**src/rtl/sprite_dma_pkg.sv**
```systemverilog
// Shared types and default addresses for the sprite DMA engine.
// The state enum is reused by anything that needs to decode the FSM.
package sprite_dma_pkg;

  typedef enum logic [2:0] {
    S_IDLE,
    S_HALT,
    S_ALIGN,
    S_READ,
    S_WRITE
  } state_t;

  localparam logic [15:0] DEF_TRIGGER_ADDR = 16'h4014;
  localparam logic [15:0] DEF_DEST_ADDR    = 16'h2004;

endpackage

```
**src/rtl/sprite_dma.sv**
```systemverilog
// Sprite DMA: a CPU write to the trigger address halts the CPU and copies one page to DEST_ADDR.
// Build option SPRITE_DMA_ALIGN_EN inserts a one-cycle ALIGN state on odd parity.
module sprite_dma
  import sprite_dma_pkg::*;
#(
  parameter logic [15:0] TRIGGER_ADDR = DEF_TRIGGER_ADDR,
  parameter logic [15:0] DEST_ADDR    = DEF_DEST_ADDR,
  parameter int          LENGTH       = 256
) (
  input  logic        clock,
  input  logic        nreset,
  input  logic [15:0] cpu_addr,
  input  logic        cpu_rw,
  input  logic [7:0]  cpu_data_out,
  output logic        cpu_rdy,
  output logic        dma_active,
  output logic [15:0] addr,
  output logic        rw,
  output logic [7:0]  data_out,
  input  logic [7:0]  data_in
);

`ifdef SPRITE_DMA_ALIGN_EN
  localparam bit ALIGN_EN = 1'b1;
`else
  localparam bit ALIGN_EN = 1'b0;
`endif

  localparam logic [7:0] LAST = 8'(LENGTH - 1);

  state_t     state_q, state_d;
  logic       parity_q;
  logic [7:0] idx_q, idx_d;
  logic [7:0] page_q, page_d;
  logic [7:0] latch_q, latch_d;
  logic       trig;

  assign trig = !cpu_rw && (cpu_addr == TRIGGER_ADDR);

  // State, counters and byte latch; parity free-runs from reset.
  always_ff @(posedge clock) begin
    if (!nreset) begin
      state_q  <= S_IDLE;
      parity_q <= 1'b0;
      idx_q    <= 8'h00;
      page_q   <= 8'h00;
      latch_q  <= 8'h00;
    end else begin
      state_q  <= state_d;
      parity_q <= ~parity_q;
      idx_q    <= idx_d;
      page_q   <= page_d;
      latch_q  <= latch_d;
    end
  end

  // Next-state logic and bus outputs decoded from registered state.
  always_comb begin
    state_d    = state_q;
    idx_d      = idx_q;
    page_d     = page_q;
    latch_d    = latch_q;
    cpu_rdy    = 1'b0;
    dma_active = 1'b0;
    addr       = 16'h0000;
    rw         = 1'b1;
    data_out   = 8'h00;
    unique case (state_q)
      S_IDLE: begin
        cpu_rdy = 1'b1;
        if (trig) begin
          page_d  = cpu_data_out;
          idx_d   = 8'h00;
          state_d = S_HALT;
        end
      end
      S_HALT: begin
        idx_d   = 8'h00;
        state_d = (ALIGN_EN && parity_q) ? S_ALIGN : S_READ;
      end
      S_ALIGN: begin
        dma_active = 1'b1;
        addr       = {page_q, 8'h00};
        state_d    = S_READ;
      end
      S_READ: begin
        dma_active = 1'b1;
        addr       = {page_q, idx_q};
        latch_d    = data_in;
        state_d    = S_WRITE;
      end
      S_WRITE: begin
        dma_active = 1'b1;
        rw         = 1'b0;
        addr       = DEST_ADDR;
        data_out   = latch_q;
        if (idx_q == LAST) begin
          state_d = S_IDLE;
        end else begin
          idx_d   = idx_q + 8'd1;
          state_d = S_READ;
        end
      end
      default: state_d = S_IDLE;
    endcase
  end

endmodule

```
**config.mk**
```make
export PLATFORM = asap7
export DESIGN_NAME = sprite_dma
export DESIGN_NICKNAME = d
export VERILOG_FILES = /design/src/rtl/sprite_dma_pkg.sv /design/src/rtl/sprite_dma.sv
export SDC_FILE = /design/constraint.sdc
export NUM_CORES = 1
export LEC_CHECK = 0
export ABC_AREA = 1
export BUFFER_PORTS_ARGS = -buffer_cell BUFx2_ASAP7_75t_R
export CAP_MARGIN = 5
export CORE_ASPECT_RATIO = 1.5
export CORE_MARGIN = 1.5
export CORE_UTILIZATION = 41
export CORNER = WC
export CTS_CLUSTER_DIAMETER = 25
export DETAILED_ROUTE_END_ITERATION = 12
export GPL_ROUTABILITY_DRIVEN = 1
export PLACE_DENSITY = 0.74
export SKIP_LAST_GASP = 1
export SYNTH_ARGS = -nofsm -noshare
export SYNTH_HDL_FRONTEND = slang
export SYNTH_SLANG_ARGS = --single-unit
```
**constraint.sdc**
```tcl
# times in ps, capacitances in fF
create_clock -name clock -period 730 [get_ports clock]
set_input_delay 36.5 -clock clock [delete_from_list [all_inputs] [get_ports clock]]
set_output_delay 36.5 -clock clock [all_outputs]
set_load 0.5 [all_outputs]
```
=== After elaboration in Yosys (flattened, before gate mapping) ===
Index checks and enable logic that the tools add are counted.

* $add $sub $neg: 1
* Multiply operators: 0
* Divide/modulo/power cells: 0
* $lt $le $gt $ge: 0
* Eq/ne operators: 8
* Shift-type cells: 0
* Multiplexer cells: 11
* Bitwise gates (word level): 0
* Reduce and logical (&&, ||, !) cells: 8

{| class="wikitable"
|+ Operator list
! operator !! number
|-
| 16-bit one-hot mux with 3 select lines || 1
|-
| 8-bit two-way mux || 3
|-
| 8-bit one-hot mux with 3 select lines || 1
|-
| 16-bit by 15-bit == test with 1-bit output (second input constant) || 1
|-
| 3-bit one-hot mux with 4 select lines || 1
|-
| 8-bit by 1-bit adder with 8-bit output (second input constant) || 1
|-
| 8-bit == test (second input constant) || 1
|-
| 3-bit by 2-bit == test with 1-bit output (second input constant) || 2
|-
| 2-bit inequality test (second input constant) || 2
|-
| 3-bit by 1-bit == test with 1-bit output (second input constant) || 1
|-
| 3-bit == test (second input constant) || 1
|-
| 3-bit logical NOT || 1
|-
| 1-bit two-way mux || 3
|-
| 3-bit two-way mux || 1
|-
| 3-bit AND reduction || 1
|-
| 3-bit nonzero test || 1
|-
| 3-bit OR reduction || 1
|-
| 2-bit two-way mux || 1
|-
| 2-bit AND reduction || 1
|-
| 2-bit OR reduction || 1
|-
| 1-bit logical AND || 1
|-
| 1-bit logical NOT || 1
|}

* Bits in registers: 27
* Latch bits: 0
* Memory bits (writable): 0
* Memory bits (read-only): 0
* Bits of input ports: 35
* Output and inout port bits: 27
* Word-level logic and storage cells: 32
* Memories kept: 0

=== Longest topological paths before layout ===
* Word-level depth: 4
* Gate-level depth with buffers: 7
* Gate-level depth less buffers: 7

=== Least setup slack after synthesis ===
No wires, ideal clock.

* Path type: register -> register
* Start: register state_q[1]
* End: register idx_q[5]
* Library setup time: 29.9 ps
* Arrival: 346.1 ps
* Required time: 700.1 ps
* Setup slack: 354.0 ps
* Cell stages (with the launch flop): 7
* Period minus slack after synthesis: 376.0 ps
* Path through: DFFHQNx1 INVx2 NOR2x2 INVx8 AOI21x1 OAI21x1 AOI21x1

* Longest elaborated chain between the ends: 3
* Elaborated cells between the ends (all ways): 8

{| class="wikitable"
|+ Ends and longest elaborated chain
! what !! line !! RTL
|-
| start, declared || sprite_dma.sv:31 || <nowiki>state_t state_q, state_d;</nowiki>
|-
| start signal, assigned || sprite_dma.sv:49 || <nowiki>state_q <= state_d;</nowiki>
|-
| 3-bit == test (tied with other cells) || sprite_dma.sv:68 || <nowiki>unique case (state_q)</nowiki>
|-
| 2-bit inequality test (no source line) / 3-bit nonzero test (equally long branches) || -- ||
|-
| 3-bit AND reduction (no source line) || -- ||
|-
| end signal, assigned || sprite_dma.sv:51 || <nowiki>idx_q <= idx_d;</nowiki>
|-
| end, declared || sprite_dma.sv:33 || <nowiki>logic [7:0] idx_q, idx_d;</nowiki>
|}

Parallel ways exist; a longest one is shown, timed or not.
A chain may end at the register's enable or synchronous reset.

=== Final worst setup path ===
* Start: register state_q[2]
* End: output port rw

* Longest elaborated chain between the ends: 2

{| class="wikitable"
|+ Ends and longest elaborated chain
! what !! line !! RTL
|-
| 3-bit == test || sprite_dma.sv:68 ||
|-
| 1-bit two-way mux || sprite_dma.sv:68 ||
|-
| end, declared || sprite_dma.sv:18 || <nowiki>output logic rw,</nowiki>
|}

Every way passes these cells.

==> results.md <==
- Status: finished clean
- Cell area after layout: 32.2 um2
- # port buffers: 61
- Share of cells above drive strength 1: 35.1%
- # rows: 35
- # Max-Cap Violations: 0
- Die width: 9.48 um
- M4 WL: 54 um
- Power density cells: 2290 mW/mm2
- Area Overhead vs Synth: 24.8%
- Post-Syn Area per Cell: 0.119 um2
- DP Area: 31.1 um2
- Final worst slack: 170 ps
- Ports: 62
- Vias in the first global route: 1,915
- Nets: 312
- Initial DRC count: 28
- M3 WL: 264 um
- Slowest stage delay, CP: 118 ps
- Final Non-Filler Cells: 346
- Hpwl dp: 432 um
- Placed insts: 333
- FF+latch count, synth: 27
- CTS tree: done
- Fin. max-slew vios: 0
- Post-DR vias/cell: 5.75
- Startpoint Class: flip-flop
- Comb pwr share: 24.9%
- FF+latch area: 7.87 um2
- Clk pwr share: 24.4%
- H-tree depth: 1
- Setup Skew: 7.60 ps
- Placement Setup Slack: 207 ps
- Static leakage: 393 nW
- Pint: 49.6 uW
- Critical path's most frequent cell: BUFx2
- Post-Route Utilization: 53.1%
- Total power: 73.9 uW
- CP Cell Sequence: BUFx2 > INVx1 > BUFx2 > AND3x1 > INVx1 > BUFx2
- Clock buffer depth: 2
- GP Congestion: 0.534
- Core area: 60.7 um2
- Pre-antenna DRT Iters: 4
- Worst-skew pair later-pin latency: 77 ps
- Sequential Power Share: 50.7%
- Critical path peak fanout: 20
- Die ar.: 121 um2
- Final count of negative-setup-slack endpoints: 0
- ANT nets after route: 0
- Sequential share of the synthesized area: 30.5%
- GRT Total Usage: 5.36%
- RSZ-0062 raised after global routing: false
- Starting Density: 42.5%
- Area of the multi-input gates: 14.9 um2
- Post-CTS setup repair buffer count: 0
- Cells after Synth: 217
- Syn_nets: 252
- Slowest cell on the critical path: AND3x1
- Die height: 12.7 um
- Largest net degree at the start of global routing: 21
- Count of final hold-check violations: 0
- Hold WS: 12.4 ps
- Antenna Cells: 0
- Most frequent cells in the layout: BUFx2 (76), INVx1 (33), DFFHQNx1 (27), AND3x1 (26), AOI21x1 (20)
- Fillers: 307
- Final cycle utilization of the critical path: 76.7%
- Hold Path Class: in -> reg
- Arr. time, crit path: 524 ps
- Peak supply drop: 0.000811 V
- DR vias: 1,990
- Post-route minimum period: 560 ps
- CP endpoint kind: primary output
- GR Overflow Total: 0
- Synthesized area: 25.8 um2
- Post-Route WL: 525 um
- M2 WL: 190 um
- First-pass GRT wire length: 854 um
- Max frequency: 1780 MHz
- Setup slack, reg-to-reg: 197 ps
- Critical Path RT: 694 ps
- Worst-margin pin slew: 174 ps
- Clk root buf: BUFx2
- Clk slew on worst S/H paths: 71 ps
- CTS buffer count: 3
- DRC Markers: 0
- DR WL/cell: 1.52 um
- CTS sink count: 27
- Sw frac: 32.4%
- Worst setup path class: reg -> out
- Post-synth cell types: 22
- NetSw: 23.9 uW
- Most common cell after layout, fill and taps aside: BUFx2
- Warnings, synthesis: 1
- Slew headroom: 45.6%
- Setup TNS: 0 ps
[power by group through the flow]
stage          Clock, mW  Combinational (mW)  Sequential, mW
2_1_floorplan          0              0.0146          0.0378
3_3_place_gp           0              0.0177          0.0389
3_5_place_dp           0              0.0178          0.0389
4_1_cts           0.0185              0.0185          0.0375
5_1_grt           0.0197              0.0193          0.0376
6_report          0.0181              0.0184          0.0375
[sequential cells by signal (all words and copies together), names as in the netlist]
name	count
latch_q	8
page_q	8
state_q	3
idx_q	8
[worst paths after layout]
| kind | from | end | cells after the start |
|---|---|---|---|
| hold reg to reg | page_q[1]$_SDFFE_PN0P_ | page_q[1]$_SDFFE_PN0P_ | 3 |
| setup reg to reg | state_q[2]$_SDFFE_PN0P_ | idx_q[4]$_SDFFE_PN0P_ | 7 |
| setup / recovery | state_q[2]$_SDFFE_PN0P_ | rw | 6 |
| hold / removal | cpu_data_out[7] | page_q[7]$_SDFFE_PN0P_ | 4 |
[critical path, delay by kind of cell, from the launching register on]
family | cells | cell delay [ps]
AND/OR/NAND/NOR | 1 | 118
buffers and inverters | 5 | 239
flip-flops | 1 | 87
[Yosys cell counts]
library cell   n  area share, %
DFFHQNx1      27             30
NOR3x1         3            1.9
INVx1         33            5.6
NAND2x2        1           0.56
INVx8          1           0.56
OR4x1          8            3.2
OR3x1          1           0.34
BUFx2         17            4.8
NOR2x2         1           0.56
NAND3x1       11            6.8
BUFx6f         1           0.56
NAND2x1       12            4.1
AND2x2         5            1.7
XOR2x2         3            1.9
AND3x1        26            8.8
AOI211x1       1           0.68
OAI21x1       19            8.6
AOI21x1       20            9.0
AO21x1         6            2.0
INVx2          1           0.23
OA211x2        8            3.6
NOR2x1        12            4.1
[cells by family after synthesis]
kind of cell    share of synthesized area (%)
simple gates                             32.0
compound gates                           23.9
xor+xnor                                 1.86
buf+inv                                  11.7
flops                                    30.5
[cell type report]
type	count	share of cell area, %
sequential	27	24.4
clock buffer	4	1.31
tap	70	6.33
inverter	35	5.11
timing repair buffer	73	16.5
multi-input combinational	137	46.3
[layer usage]
metal | share of wire [%] | track usage (%) | vias up
M1 | - | - | 835
M5 | 3.0 | 1.57 | 0
M4 | 10 | 2.80 | 23
M7 | 0 | 0 | -
M6 | 0 | 0 | 0
M3 | 50 | 11.2 | 98
M2 | 36 | 10.5 | 1034
[what timing repair did]
action                    4_1_cts  5_1_grt
hold buffers                    9        0
gates resized for setup         0        0
hold endpoints to repair        9        0
(Power assumes the default switching activity.)
